<file path="src/rtl/spi_miso_deserializer.sv">
// SPI mode-0 MISO receive front end: synchronises sclk/miso/frame_en, assembles bytes, strobes each one and flags framing errors.
// Optional build macro SPI_RX_LSB_FIRST_EN: first received bit lands in bit 0 (default is MSB first).
module spi_miso_deserializer #(
    parameter int DSIZE       = 8,
    parameter int FRAME_BYTES = 15
) (
    input  logic             clk,
    input  logic             rst,
    input  logic             spi_sclk,
    input  logic             spi_miso,
    input  logic             frame_en,
    output logic [DSIZE-1:0] wdata,
    output logic             wdata_valid,
    output logic [3:0]       byte_cnt,
    output logic             frame_done,
    output logic             frame_err,
    output logic             busy
);

    typedef enum logic [1:0] {IDLE, SHIFT, DONE} state_e;

    localparam int             BW        = (DSIZE > 1) ? $clog2(DSIZE) : 1;
    localparam logic [BW-1:0]  LAST_BIT  = BW'(DSIZE - 1);
    localparam logic [3:0]     LAST_BYTE = 4'(FRAME_BYTES);

    logic             sclk_s1_q, sclk_s2_q, sclk_prev_q;
    logic             miso_s1_q, miso_s2_q;
    logic             fen_s1_q, fen_s2_q, fen_prev_q;
    state_e           state_q;
    logic [BW-1:0]    bit_cnt_q;
    logic [3:0]       byte_cnt_q;
    logic [DSIZE-1:0] shift_q, shift_d;
    logic [DSIZE-1:0] wdata_q;
    logic             wdata_valid_q, frame_done_q, frame_err_q;
    logic             sclk_rise, fen_rise, fen_fall;
    logic [3:0]       byte_cnt_d;

    // miso shares the sclk synchroniser depth, so the sampled bit is the pin value at the sclk edge.
    always_ff @(posedge clk or negedge rst) begin
        if (!rst) begin
            sclk_s1_q   <= 1'b0;
            sclk_s2_q   <= 1'b0;
            sclk_prev_q <= 1'b0;
            miso_s1_q   <= 1'b0;
            miso_s2_q   <= 1'b0;
            fen_s1_q    <= 1'b0;
            fen_s2_q    <= 1'b0;
            fen_prev_q  <= 1'b0;
        end else begin
            // NOTE: non-blocking assignments make each flop see the previous stage's old value, forming a real chain.
            sclk_s1_q   <= spi_sclk;
            sclk_s2_q   <= sclk_s1_q;
            sclk_prev_q <= sclk_s2_q;
            miso_s1_q   <= spi_miso;
            miso_s2_q   <= miso_s1_q;
            fen_s1_q    <= frame_en;
            fen_s2_q    <= fen_s1_q;
            fen_prev_q  <= fen_s2_q;
        end
    end

    assign sclk_rise  = sclk_s2_q & ~sclk_prev_q;
    assign fen_rise   = fen_s2_q & ~fen_prev_q;
    assign fen_fall   = ~fen_s2_q & fen_prev_q;
    assign byte_cnt_d = byte_cnt_q + 4'd1;

`ifdef SPI_RX_LSB_FIRST_EN
    assign shift_d = {miso_s2_q, shift_q[DSIZE-1:1]};
`else
    assign shift_d = {shift_q[DSIZE-2:0], miso_s2_q};
`endif

    always_ff @(posedge clk or negedge rst) begin
        if (!rst) begin
            state_q       <= IDLE;
            bit_cnt_q     <= '0;
            byte_cnt_q    <= '0;
            shift_q       <= '0;
            wdata_q       <= '0;
            wdata_valid_q <= 1'b0;
            frame_done_q  <= 1'b0;
            frame_err_q   <= 1'b0;
        end else begin
            wdata_valid_q <= 1'b0;
            frame_done_q  <= 1'b0;
            case (state_q)
                IDLE: begin
                    if (fen_rise) begin
                        bit_cnt_q   <= '0;
                        byte_cnt_q  <= '0;
                        shift_q     <= '0;
                        frame_err_q <= 1'b0;
                        state_q     <= SHIFT;
                    end
                end
                SHIFT: begin
                    // A frame_en fall beats a coincident sclk edge; the partial byte is dropped.
                    if (fen_fall) begin
                        if (bit_cnt_q != '0 || byte_cnt_q < LAST_BYTE) frame_err_q <= 1'b1;
                        bit_cnt_q <= '0;
                        shift_q   <= '0;
                        state_q   <= IDLE;
                    end else if (sclk_rise) begin
                        shift_q <= shift_d;
                        if (bit_cnt_q == LAST_BIT) begin
                            wdata_q       <= shift_d;
                            wdata_valid_q <= 1'b1;
                            bit_cnt_q     <= '0;
                            byte_cnt_q    <= byte_cnt_d;
                            if (byte_cnt_d == LAST_BYTE) begin
                                frame_done_q <= 1'b1;
                                state_q      <= DONE;
                            end
                        end else begin
                            bit_cnt_q <= bit_cnt_q + BW'(1);
                        end
                    end
                end
                DONE: begin
                    if (sclk_rise) frame_err_q <= 1'b1;
                    if (fen_fall)  state_q     <= IDLE;
                end
                default: state_q <= IDLE;
            endcase
        end
    end

    assign wdata       = wdata_q;
    assign wdata_valid = wdata_valid_q;
    assign byte_cnt    = byte_cnt_q;
    assign frame_done  = frame_done_q;
    assign frame_err   = frame_err_q;
    assign busy        = (state_q != IDLE);

endmodule

</file>
<file path="config.mk">
export PLATFORM = asap7
export DESIGN_NAME = spi_miso_deserializer
export DESIGN_NICKNAME = d
export VERILOG_FILES = /design/src/rtl/spi_miso_deserializer.sv
export SDC_FILE = /design/constraint.sdc
export NUM_CORES = 1
export LEC_CHECK = 0
export ABC_AREA = 1
export CAP_MARGIN = 40
export CORE_MARGIN = 1
export CORE_UTILIZATION = 40
export CORNER = BC
export CTS_BUF_LIST = BUFx16f_ASAP7_75t_R
export DETAILED_ROUTE_END_ITERATION = 10
export DONT_BUFFER_PORTS = 1
export PLACE_DENSITY_LB_ADDON = 0.12
export RECOVER_POWER = 25
export SYNTH_ARGS = -nofsm -noshare
export SYNTH_HDL_FRONTEND = slang
export SYNTH_SLANG_ARGS = --single-unit
</file>
<file path="constraint.sdc">
# times in ps, capacitances in fF
create_clock -name clk -period 193 [get_ports clk]
set_input_delay 19.3 -clock clk [delete_from_list [all_inputs] [get_ports clk]]
set_output_delay 19.3 -clock clk [all_outputs]
set_load 3 [all_outputs]
</file>
==> reports/summary.log, run 1 <==
INFO  synth          synth_most_common_cell=NAND2x1_ASAP7_75t_R
INFO  job            cap_violations=0
INFO  synth          dominantRegCellSynth=DFFASRHQNx1_ASAP7_75t_R
INFO  worst_setup_path cp_max_fo=17
INFO  die            floorplan.io_pins=21
INFO  synth          async_reset_ff_frac=1.00
INFO  detailed_routing avgRoutedWirePerCell=1.33µm
INFO  die            row_count=29
INFO  sta            period_minus_slack=181ps
INFO  detailed_routing detailedRoute.firstIterationViolations=35
INFO  die            die_width=10.1µm
INFO  synth          yosysWarningCount=1
INFO  worst_setup_path r2r.worst_path.cells=8
INFO  global_route   global_route.usage.total=0.0538
INFO  synth          post_syn_area_per_cell=0.143µm²
INFO  sta            timing_max_transition_violations_final=0
INFO  clock_tree     clock-root-buffer=BUFx16f_ASAP7_75t_R
INFO  final_layout   num_antenna_cells=0
INFO  min_path       worstHoldPathType=in2async
INFO  sta            fin_setup_tns=0ps
INFO  synth          post_synth_cell_types=21
INFO  sta            slew_headroom=0.646
INFO  synth          synth-seq-area-share=0.506
INFO  worst_setup_path regToRegSetupSlack=12ps
INFO  clock_tree     cts.reportedPaths.clkPinSlew=8ps
INFO  worst_setup_path worstReg2RegStart=state_q[1]$_DFFE_PN0P_
INFO  sta            hold_ws=8.16ps
INFO  synth          synth.area.top_cells=DFFASRHQNx1_ASAP7_75t_R (51%), NAND2x1_ASAP7_75t_R (12%), OAI21x1_ASAP7_75t_R (10%)
INFO  sta            max_freq=5540MHz
INFO  clock_tree     numCtsBuffers=5
INFO  global_route   grt_pass1_vias=1498
INFO  placement      gp_congestion=0.503
INFO  die            area_enclosed_by_the_die_boundary=102µm²
INFO  final_layout   area_used_by_multi_input_combinational_logic=10.8µm²
INFO  sta            hold_viol_final=0
INFO  clock_tree     post_cts_resized=0
INFO  die            dieHeight=10.1µm
INFO  synth          synth_compound_gate_area_share=0.172
INFO  clock_tree     cts-htree-levels=2
INFO  sta            final.period_utilization=0.935
INFO  clock_tree     clkSinkCount=35
INFO  detailed_routing wl_m4=28µm
INFO  placement      place.port_buffers=0
INFO  synth          syn-instance-count=183
INFO  die            start_util=0.417
INFO  worst_setup_path critPathCaptureType=register
INFO  pwr            power-per-cell-area=38100nW/µm²
INFO  worst_setup_path worstReg2RegEnd=shift_q[2]$_DFFE_PN0P_
INFO  detailed_routing route.detailed.vias_per_inst=5.20
INFO  detailed_routing drc=0
INFO  detailed_routing routed-wl-m3=188µm
INFO  synth          synth_top_cell_by_area=DFFASRHQNx1_ASAP7_75t_R
INFO  synth          xor_and_xnor_fraction_of_the_mapped_netlist_area=0
INFO  final_layout   finalNetCount=247
INFO  detailed_routing dr.max_layer_used=M5
INFO  synth          synth.top_cells.by_count=NAND2x1_ASAP7_75t_R (37), DFFASRHQNx1_ASAP7_75t_R (35), INVx1_ASAP7_75t_R (30), OAI21x1_ASAP7_75t_R (23), NOR2x1_ASAP7_75t_R (13)
INFO  detailed_routing firstDrtPassIters=2
INFO  pwr            worst_ir_drop_vdd=10100µV
INFO  global_route   overflow=0
INFO  clock_tree     tritoncts=done
INFO  final_layout   drive_gt1_frac=0.218
INFO  detailed_routing number_of_antenna_violating_nets_in_the_routed_design=0
INFO  synth          synth_largest_type_area_fraction=0.506
INFO  worst_setup_path critical_path_required=209ps
INFO  sta            worst-slew-pin-transition=113ps
INFO  synth          syn_area=26.2µm²
INFO  global_route   first_pass_grt_wire_length=685µm
INFO  final_layout   ff_latch_area=13.3µm²
INFO  detailed_routing vias=1564
INFO  sta            setup_viol=0
INFO  detailed_routing detail_route.wirelength=401µm
INFO  synth          synth_comb_area_leader=simple AND/OR/NAND/NOR gates
INFO  detailed_routing wl_m2=171µm
INFO  worst_setup_path criticalPathCategory=reg2reg
INFO  synth          yosys.area_share.simple=0.241
INFO  worst_setup_path crit_arrival=196ps
INFO  clock_tree     worst_skew_pair.late_latency=32ps
INFO  outcome        status=completed
INFO  placement      place.detailed.hpwl=298µm
INFO  pwr            leakagePower=16.0nW
INFO  synth          yosys_register_bits=35
INFO  final_layout   p_r_area_growth_vs_syn=23.8%
INFO  clock_tree     cts_buffer_depth=2
INFO  synth          synth_fa_ha_area_frac=0
INFO  die            core=63.0µm²
INFO  sta            clock_skew=2.16ps
INFO  global_route   maximum_number_of_pins_on_one_net_before_global_route_repair=36
INFO  worst_setup_path worstSetupStartpointType=register
INFO  final_layout   fill_cells=349
INFO  sta            grt_setup_unrepaired=no
==> critical path, stage by stage (launching register included) <==
cell and delay, ps:
DFFASRHQNx1_ASAP7_75t_R 49, INVx2_ASAP7_75t_R 10, NOR2x2_ASAP7_75t_R 13, NAND2x2_ASAP7_75t_R 12
INVx5_ASAP7_75t_R 7, NAND2x2_ASAP7_75t_R 9, NAND2x2_ASAP7_75t_R 38, NAND2x1_ASAP7_75t_R 14
OAI21x1_ASAP7_75t_R 8
==> kinds of logic after synthesis <==
group | Yosys count
and+or+nand+nor | 67
AOI/OAI and AO/OA | 42
buffers and inverters | 38
DFF | 35
other | 1
==> area by class of cell <==
class	count	share of cell area
Sequential cell	35	0.408
Multi-Input combinational cell	109	0.334
Inverter	36	0.0525
Tap cell	58	0.0521
Clock buffer	5	0.0494
Timing Repair Buffer	20	0.0494
Tie cell	35	0.0471
Clock inverter	3	0.00718
==> worst max-delay path by stage <==
stage	startpoint	to	slack (ps)
floorplan	state_q[1]$_DFFE_PN0P_	bit_cnt_q[0]$_DFFE_PN0P_	2
global placement	state_q[1]$_DFFE_PN0P_	shift_q[4]$_DFFE_PN0P_	17
detailed placement	state_q[1]$_DFFE_PN0P_	shift_q[4]$_DFFE_PN0P_	15
CTS	state_q[1]$_DFFE_PN0P_	shift_q[4]$_DFFE_PN0P_	13
global route	state_q[1]$_DFFE_PN0P_	shift_q[2]$_DFFE_PN0P_	6
finish	state_q[1]$_DFFE_PN0P_	shift_q[2]$_DFFE_PN0P_	12
==> state kept, by name (all words and copies together), names as in the netlist, 2 cells and up <==
register   cells
shift_q        7
wdata          8
bit_cnt_q      3
byte_cnt       4
state_q        2
==> where the power goes <==
part           switching, mW  internal, mW  total, mW
registers             0.0503         0.279      0.329
clock network          0.125         0.244      0.369
logic                  0.354         0.186      0.539
==> timing repair <==
action                    CTS  global route
hold endpoints to repair   38             0
hold buffers               10             0
setup buffers               0             0
==> per-stage QoR <==
| stage | cell area [µm²] | std cells | setup slack [ps] | total power [mW] | utilization |
|---|---|---|---|---|---|
| final | 32.5 | 301 | 12.5 | 1.24 | 0.516 |
| after detailed placement | 29.9 | 283 | 15.2 | 0.866 | 0.475 |
| after floorplan | 27.7 | 217 | 1.77 | 0.799 | - |
| after global routing | 32.5 | 301 | 6.23 | 1.28 | 0.516 |
| after global placement | 29.9 | 283 | 17.4 | 0.864 | 0.475 |
| after CTS | 32.5 | 301 | 13.3 | 1.25 | 0.516 |
==> placed cells by master (no fill, tap or decap), drive strengths merged <==
cell	count
DFFASRHQN	35
OA21	8
INV	39
AND2	5
NOR3	2
OAI21	23
NAND2	40
OR4	2
AOI21	2
BUF	25
OR2	2
NOR2	14
AND3	2
AO21	9
TIEHI	35
==> per-layer routing <==
layer	GRT usage	vias to the layer above
M7	0	-
M6	0	0
M5	0.0161	0
M4	0.0227	16
M3	0.105	50
M2	0.120	856
M1	-	642
Power figures use the tool's default switching activity.
==> inputs of run 2 (changes only) <==
Settings changed: CELL_PAD_IN_SITES_DETAIL_PLACEMENT from default to 1, CELL_PAD_IN_SITES_GLOBAL_PLACEMENT from default to 1, CTS_CLUSTER_SIZE from default to 14.
==> reports/summary.log, run 2 (synthesis gave the netlist of run 1 again) <==
INFO  outcome        status=completed
INFO  die            floorplan.io_pins=21 [unchanged]
INFO  sta            grt_setup_unrepaired=no
INFO  detailed_routing wl_m4=32µm [+14%]
INFO  detailed_routing detail_route.wirelength=440µm [+9.7%]
INFO  pwr            power_frac_seq=0.263 [-0.003]
INFO  detailed_routing drc=0 [unchanged]
INFO  pwr            switchingPower=0.537mW [+1.5%]
INFO  die            die_width=10.1µm [unchanged]
INFO  pwr            power.clock.fraction=0.291 [-0.007]
INFO  clock_tree     worst_skew_pair.late_latency=31ps [about the same]
INFO  final_layout   p_r_area_growth_vs_syn=24.2%
INFO  placement      placed_cell_area=29.7µm² [-0.58%]
INFO  die            start_util=0.417 [unchanged]
INFO  final_layout   mostFrequentLayoutCells=NAND2x1_ASAP7_75t_R (37), DFFASRHQNx1_ASAP7_75t_R (35), TIEHIx1_ASAP7_75t_R (35)
INFO  sta            timing_max_transition_violations_final=0 [unchanged]
INFO  pwr            leakagePower=16.0nW [+0.16%]
INFO  placement      place.port_buffers=0 [unchanged]
INFO  sta            setup_viol=0 [unchanged]
INFO  worst_setup_path setup.worst_path.end=state_q[1]$_DFFE_PN0P_
INFO  placement      dpl.cell_count=281 [-0.71%]
INFO  detailed_routing vias=1568 [+0.26%]
INFO  detailed_routing number_of_antenna_violating_nets_in_the_routed_design=0 [unchanged]
INFO  final_layout   layout_commonest_cell=NAND2x1_ASAP7_75t_R
INFO  worst_setup_path regToRegSetupSlack=13ps [about the same]
INFO  detailed_routing routed-wl-m3=223µm [+19%]
INFO  sta            worst-slew-pin-transition=111ps [-1.91 ps]
INFO  worst_setup_path worstSetupStartpointType=register
INFO  min_path       worstHoldPathType=in2async
INFO  pwr            power.internal=0.728mW [+2.8%]
INFO  sta            final.period_utilization=0.935 [about the same]
INFO  worst_setup_path worstSetupStartpoint=state_q[1]$_DFFE_PN0P_
INFO  worst_setup_path critPathCaptureType=register
INFO  placement      gp_congestion=0.509 [+1.3%]
INFO  detailed_routing wl_m2=174µm [+1.8%]
INFO  clock_tree     tritoncts=done
INFO  final_layout   post_layout_nonfiller_instances=301 [unchanged]
INFO  global_route   first_pass_grt_wire_length=717µm [+4.7%]
INFO  detailed_routing avgRoutedWirePerCell=1.46µm [+9.7%]
INFO  clock_tree     cts.reportedPaths.clkPinSlew=8ps [about the same]
INFO  final_layout   finalNetCount=247 [unchanged]
INFO  clock_tree     clkSinkCount=35 [unchanged]
INFO  detailed_routing firstDrtPassIters=3 [+1]
INFO  clock_tree     post_cts_resized=0 [unchanged]
INFO  clock_tree     clock-root-buffer=BUFx16f_ASAP7_75t_R
INFO  sta            slew_headroom=0.652 [+0.00596]
INFO  die            row_count=29 [unchanged]
INFO  sta            clock_skew=2.35ps [+0.187 ps]
INFO  sta            period_minus_slack=180ps [-0.104 ps]
INFO  die            area_enclosed_by_the_die_boundary=102µm² [unchanged]
INFO  global_route   maximum_number_of_pins_on_one_net_before_global_route_repair=36 [unchanged]
INFO  job            cap_violations=0 [unchanged]
INFO  worst_setup_path worstReg2RegStart=state_q[1]$_DFFE_PN0P_
INFO  clock_tree     cts-htree-levels=2 [unchanged]
INFO  worst_setup_path worstReg2RegEnd=state_q[1]$_DFFE_PN0P_
INFO  die            core=63.0µm² [unchanged]
INFO  die            dieHeight=10.1µm [unchanged]
INFO  final_layout   drive_gt1_frac=0.218 [unchanged]
INFO  final_layout   num_antenna_cells=0 [unchanged]
INFO  worst_setup_path cp_max_fo=7 [-10]
INFO  detailed_routing route.detailed.vias_per_inst=5.21 [+0.26%]
INFO  pwr            switching_share=0.424 [-0.00324]
INFO  worst_setup_path crit_arrival=198ps [+2 ps]
INFO  clock_tree     cts_buffer_depth=2 [unchanged]
INFO  final_layout   number_of_flip_flops_under_the_largest_register_name=8 [unchanged]
INFO  pwr            worst_ir_drop_vdd=7840µV [-23%]
INFO  detailed_routing detailedRoute.firstIterationViolations=27 [-23%]
INFO  sta            max_freq=5540MHz [about the same]
INFO  global_route   global_route.usage.total=0.0563 [+0.00253]
INFO  global_route   overflow=0 [unchanged]
INFO  worst_setup_path critical_path_required=210ps [+2 ps]
INFO  pwr            power-per-cell-area=38800nW/µm² [+1.9%]
INFO  worst_setup_path criticalPathCategory=reg2reg
INFO  sta            fin_setup_tns=0ps [unchanged]
INFO  placement      place.detailed.hpwl=335µm [+13%]
INFO  final_layout   final_design_area_no_fill=32.6µm² [+0.36%]
INFO  clock_tree     numCtsBuffers=5 [unchanged]
INFO  sta            hold_viol_final=0 [unchanged]
INFO  pwr            power_frac_comb=0.446 [+0.010]
INFO  global_route   grt_pass1_vias=1602 [+6.9%]
INFO  worst_setup_path r2r.worst_path.cells=8 [unchanged]
[run 2: cell count changes in the layout (fill, tap and decap cells not counted)]
| cell | change |
|---|---|
| INVx3_ASAP7_75t_R | -2 |
| INVx4_ASAP7_75t_R | +1 |
| BUFx6f_ASAP7_75t_R | +2 |
| INVx2_ASAP7_75t_R | +1 |
| BUFx3_ASAP7_75t_R | -2 |
[run 2: worst min-delay path by stage]
stage,from,slack (ps),cells after the start,end
after floorplan,rst,2,0,bit_cnt_q[0]$_DFFE_PN0P_
after global placement,rst,3,0,byte_cnt[2]$_DFFE_PN0P_
after detailed placement,rst,3,0,byte_cnt[2]$_DFFE_PN0P_
after CTS,rst,10,1,byte_cnt[2]$_DFFE_PN0P_
after global routing,spi_sclk,10,3,sclk_s1_q$_DFF_PN0_
final,rst,8,1,byte_cnt[2]$_DFFE_PN0P_
[run 2: power groups by stage]
stage / Sequential (mW) / Combinational, mW / Clock [mW]
6_report: 0.332 / 0.564 / 0.368
4_1_cts: 0.334 / 0.534 / 0.372
5_1_grt: 0.337 / 0.591 / 0.380
3_5_place_dp: 0.337 / 0.523 / 0
2_1_floorplan: 0.334 / 0.464 / 0
3_3_place_gp: 0.336 / 0.515 / 0
[run 2: final cells by class]
| type | instances | area, µm² |
|---|---|---|
| repair buffers | 20 | 1.72 |
| flip-flops and latches | 35 | 13.3 |
| clock inverters | 3 | 0.233 |
| tie cells | 35 | 1.53 |
| fillers | 426 | 30.4 |
| inverters | 36 | 1.71 |
| clock buffers | 5 | 1.60 |
| well taps | 58 | 1.69 |
| multi-input cells | 109 | 10.8 |
[run 2: worst max-delay path, stage by stage (launching register included)]
cell,delay (ps)
DFFASRHQNx1_ASAP7_75t_R,56
INVx2_ASAP7_75t_R,13
NOR2x2_ASAP7_75t_R,13
NAND2x2_ASAP7_75t_R,15
BUFx3_ASAP7_75t_R,22
NOR2x1_ASAP7_75t_R,16
NOR2x1_ASAP7_75t_R,11
NAND2x1_ASAP7_75t_R,8
OAI21x1_ASAP7_75t_R,9
[run 2: per-stage QoR]
stage                util  worst slack [ps]  power, mW  hold WS, ps
floorplan               -              1.77      0.799         2.40
global placement    0.472              11.4      0.852         3.05
detailed placement  0.472              6.72      0.860         3.17
CTS                 0.513              4.21       1.24         10.2
global route        0.517              5.08       1.31         9.99
finish              0.517              12.6       1.27         7.98
[run 2: what timing repair did]
action	4_1_cts	5_1_grt
hold buffers	10	0
setup buffers	0	2
endpoints found under the hold margin	38	0
setup endpoints to repair	0	6
[run 2: metal layers]
layer,global-route usage,share of wire
M4,0.0223,0.073
M3,0.118,0.51
M6,0,0
M5,0.0156,0.023
M7,0,0
M2,0.119,0.40
==> inputs of run 3 (changes only) <==
Settings changed: GPL_TIMING_DRIVEN from default to 0.
==> reports/summary.log, run 3 (synthesis gave the netlist of run 1 again) <==
INFO  sta            setup_viol=0 [unchanged]
INFO  sta            clock_skew=2.42ps [+0.0646 ps]
INFO  pwr            power.clock.fraction=0.295 [+0.004]
INFO  die            die_width=10.1µm [unchanged]
INFO  final_layout   layout_commonest_cell=NAND2x1_ASAP7_75t_R
INFO  pwr            leakagePower=16.7nW [+4.5%]
INFO  worst_setup_path worstSetupStartpointType=register
INFO  final_layout   mostFrequentLayoutCells=NAND2x1_ASAP7_75t_R (36), DFFASRHQNx1_ASAP7_75t_R (35), TIEHIx1_ASAP7_75t_R (35)
INFO  final_layout   post_layout_nonfiller_instances=303 [+0.66%]
INFO  sta            worst-slew-pin-transition=112ps [+0.458 ps]
INFO  sta            postLayoutSetupSlackWorst=8.37ps [-4.21 ps]
INFO  placement      placed_cell_area=29.4µm² [-1.1%]
INFO  worst_setup_path regToRegSetupSlack=8ps [-4 ps]
INFO  final_layout   drive_gt1_frac=0.233 [+0.0145]
INFO  final_layout   fill_cells=439 [+3.1%]
INFO  detailed_routing number_of_antenna_violating_nets_in_the_routed_design=0 [unchanged]
INFO  sta            final.period_utilization=0.957 [+0.0218]
INFO  die            floorplan.io_pins=21 [unchanged]
INFO  pwr            switchingPower=0.537mW [about the same]
INFO  detailed_routing detailedRoute.firstIterationViolations=22 [-19%]
INFO  worst_setup_path critical-path-max-stage-delay=49ps [-6 ps]
INFO  global_route   overflow=0 [unchanged]
INFO  worst_setup_path critical_path.slowest_cell=DFFASRHQNx1_ASAP7_75t_R
INFO  final_layout   post-route-util=0.524 [+0.00625]
INFO  die            dieHeight=10.1µm [unchanged]
INFO  global_route   maximum_number_of_pins_on_one_net_before_global_route_repair=36 [unchanged]
INFO  placement      dpl.cell_count=275 [-2.1%]
INFO  die            start_util=0.417 [unchanged]
INFO  sta            timing_max_transition_violations_final=0 [unchanged]
INFO  detailed_routing vias=1611 [+2.7%]
INFO  final_layout   number_of_flip_flops_under_the_largest_register_name=8 [unchanged]
INFO  clock_tree     cts-htree-levels=2 [unchanged]
INFO  worst_setup_path worstReg2RegEnd=wdata[3]$_DFFE_PN0P_
INFO  sta            grt_setup_unrepaired=yes
INFO  worst_setup_path crit_arrival=201ps [+3 ps]
INFO  pwr            worst_ir_drop_vdd=10800µV [+37%]
INFO  placement      place.port_buffers=0 [unchanged]
INFO  detailed_routing firstDrtPassIters=3 [unchanged]
INFO  die            core=63.0µm² [unchanged]
INFO  pwr            power_frac_seq=0.266 [+0.003]
INFO  clock_tree     worst_skew_pair.late_latency=31ps [about the same]
INFO  worst_setup_path cp_cell_sequence=NOR2x2 > INVx3 > NOR2x1 > AND2x4 > BUFx4f > NAND2x1 > OA21x2
INFO  sta            max_freq=5420MHz [-2.3%]
INFO  clock_tree     clock-root-buffer=BUFx16f_ASAP7_75t_R
INFO  placement      place.detailed.hpwl=327µm [-2.6%]
INFO  pwr            power-per-cell-area=37900nW/µm² [-2.4%]
INFO  placement      gp_congestion=0.508 [-0.27%]
INFO  pwr            power.internal=0.712mW [-2.1%]
INFO  worst_setup_path criticalPathCategory=reg2reg
INFO  sta            hold_viol_final=0 [unchanged]
INFO  worst_setup_path cp_max_fo=10 [+3]
INFO  placement      preCtsSetupSlack=-14.8ps [-21.5 ps]
INFO  detailed_routing drc=0 [unchanged]
INFO  clock_tree     cts_buffer_depth=2 [unchanged]
INFO  pwr            switching_share=0.430 [+0.00549]
INFO  worst_setup_path critical_path_required=210ps [about the same]
INFO  outcome        status=completed
INFO  clock_tree     clkSinkCount=35 [unchanged]
INFO  global_route   first_pass_grt_wire_length=737µm [+2.8%]
INFO  pwr            power_frac_comb=0.439 [-0.007]
INFO  detailed_routing route.detailed.vias_per_inst=5.32 [+2.1%]
INFO  min_path       worstHoldPathType=in2async
INFO  sta            fin_setup_tns=0ps [unchanged]
INFO  worst_setup_path r2r.worst_path.cells=7 [-1]
INFO  detailed_routing avgRoutedWirePerCell=1.46µm [-0.43%]
INFO  final_layout   p_r_area_growth_vs_syn=25.7%
INFO  global_route   grt_pass1_vias=1595 [-0.44%]
INFO  worst_setup_path critPathCaptureType=register
INFO  clock_tree     numCtsBuffers=5 [unchanged]
INFO  die            row_count=29 [unchanged]
INFO  worst_setup_path worstReg2RegStart=state_q[0]$_DFFE_PN0P_
INFO  final_layout   num_antenna_cells=0 [unchanged]
INFO  job            cap_violations=0 [unchanged]
INFO  clock_tree     tritoncts=done
INFO  sta            slew_headroom=0.651 [-0.00143]
INFO  clock_tree     cts.reportedPaths.clkPinSlew=8ps [about the same]
INFO  final_layout   finalNetCount=249 [+0.81%]
INFO  final_layout   final_design_area_no_fill=33.0µm² [+1.2%]
INFO  detailed_routing detail_route.wirelength=441µm [+0.23%]
INFO  global_route   global_route.usage.total=0.0568 [+0.000481]
INFO  sta            period_minus_slack=185ps [+4.21 ps]
INFO  die            area_enclosed_by_the_die_boundary=102µm² [unchanged]
## run 3: cell types whose count changed in the layout (fill, tap and decap cells not counted), sizes merged
cell	change
BUF	+2
## run 3: layer usage
metal | up-vias | track usage | share of wire | routed length, µm
M1 | 646 | - | - | -
M2 | 918 | 0.124 | 0.41 | 181
M3 | 35 | 0.116 | 0.50 | 222
M4 | 12 | 0.0211 | 0.059 | 26
M5 | 0 | 0.0152 | 0.025 | 11
M6 | 0 | 0 | 0 | 0
M7 | - | 0 | 0 | 0
## run 3: timing repair
action                                  CTS  global route
hold buffers                             10             0
resized for setup                         0             3
hold endpoints to repair                 38             0
pin swaps                                 1             3
setup buffers                             3             7
endpoints found under the setup margin   15            11
## run 3: worst max-delay path by stage
stage / startpoint / end / slack, ps / cells past startpoint
after global routing: fen_prev_q$_DFF_PN0_ / shift_q[6]$_DFFE_PN0P_ / -1 / 8
after floorplan: state_q[1]$_DFFE_PN0P_ / bit_cnt_q[0]$_DFFE_PN0P_ / 2 / 8
after CTS: state_q[1]$_DFFE_PN0P_ / shift_q[1]$_DFFE_PN0P_ / 3 / 7
after global placement: state_q[1]$_DFFE_PN0P_ / bit_cnt_q[1]$_DFFE_PN0P_ / -13 / 8
after detailed placement: state_q[1]$_DFFE_PN0P_ / bit_cnt_q[1]$_DFFE_PN0P_ / -15 / 8
final: state_q[0]$_DFFE_PN0P_ / wdata[3]$_DFFE_PN0P_ / 8 / 7
## run 3: worst max-delay path, delay by kind of cell, from the launching register on
family / cells / cell delay (ps)
AO/OA/AOI/OAI: 1 / 16
flip-flops: 1 / 49
buffers and inverters: 2 / 32
AND/OR/NAND/NOR: 4 / 70
## run 3: per-stage QoR
step / hold slack (ps) / power [mW]
6_report: 9.11 / 1.25
5_1_grt: 9.92 / 1.30
4_1_cts: 9.84 / 1.25
3_5_place_dp: 3.17 / 0.845
3_3_place_gp: 3.11 / 0.839
2_1_floorplan: 2.40 / 0.799
## run 3: cell type report
cell class	instances	area (µm²)	share of cell area
Tap cell	58	1.69	0.0513
Timing Repair Buffer	20	1.60	0.0486
Clock buffer	5	1.60	0.0486
Buffer	2	0.379	0.0115
Sequential cell	35	13.3	0.402
Multi-Input combinational cell	109	11.0	0.332
Inverter	36	1.72	0.0521
Tie cell	35	1.53	0.0464
Clock inverter	3	0.233	0.00707
## run 3: power by group through the flow
stage                     clock [mW]  sequential [mW]  combinational [mW]
after floorplan                    0            0.334               0.464
after global placement             0            0.340               0.498
after detailed placement           0            0.342               0.504
after CTS                      0.373            0.335               0.538
after global routing           0.381            0.335               0.580
final                          0.369            0.332               0.549
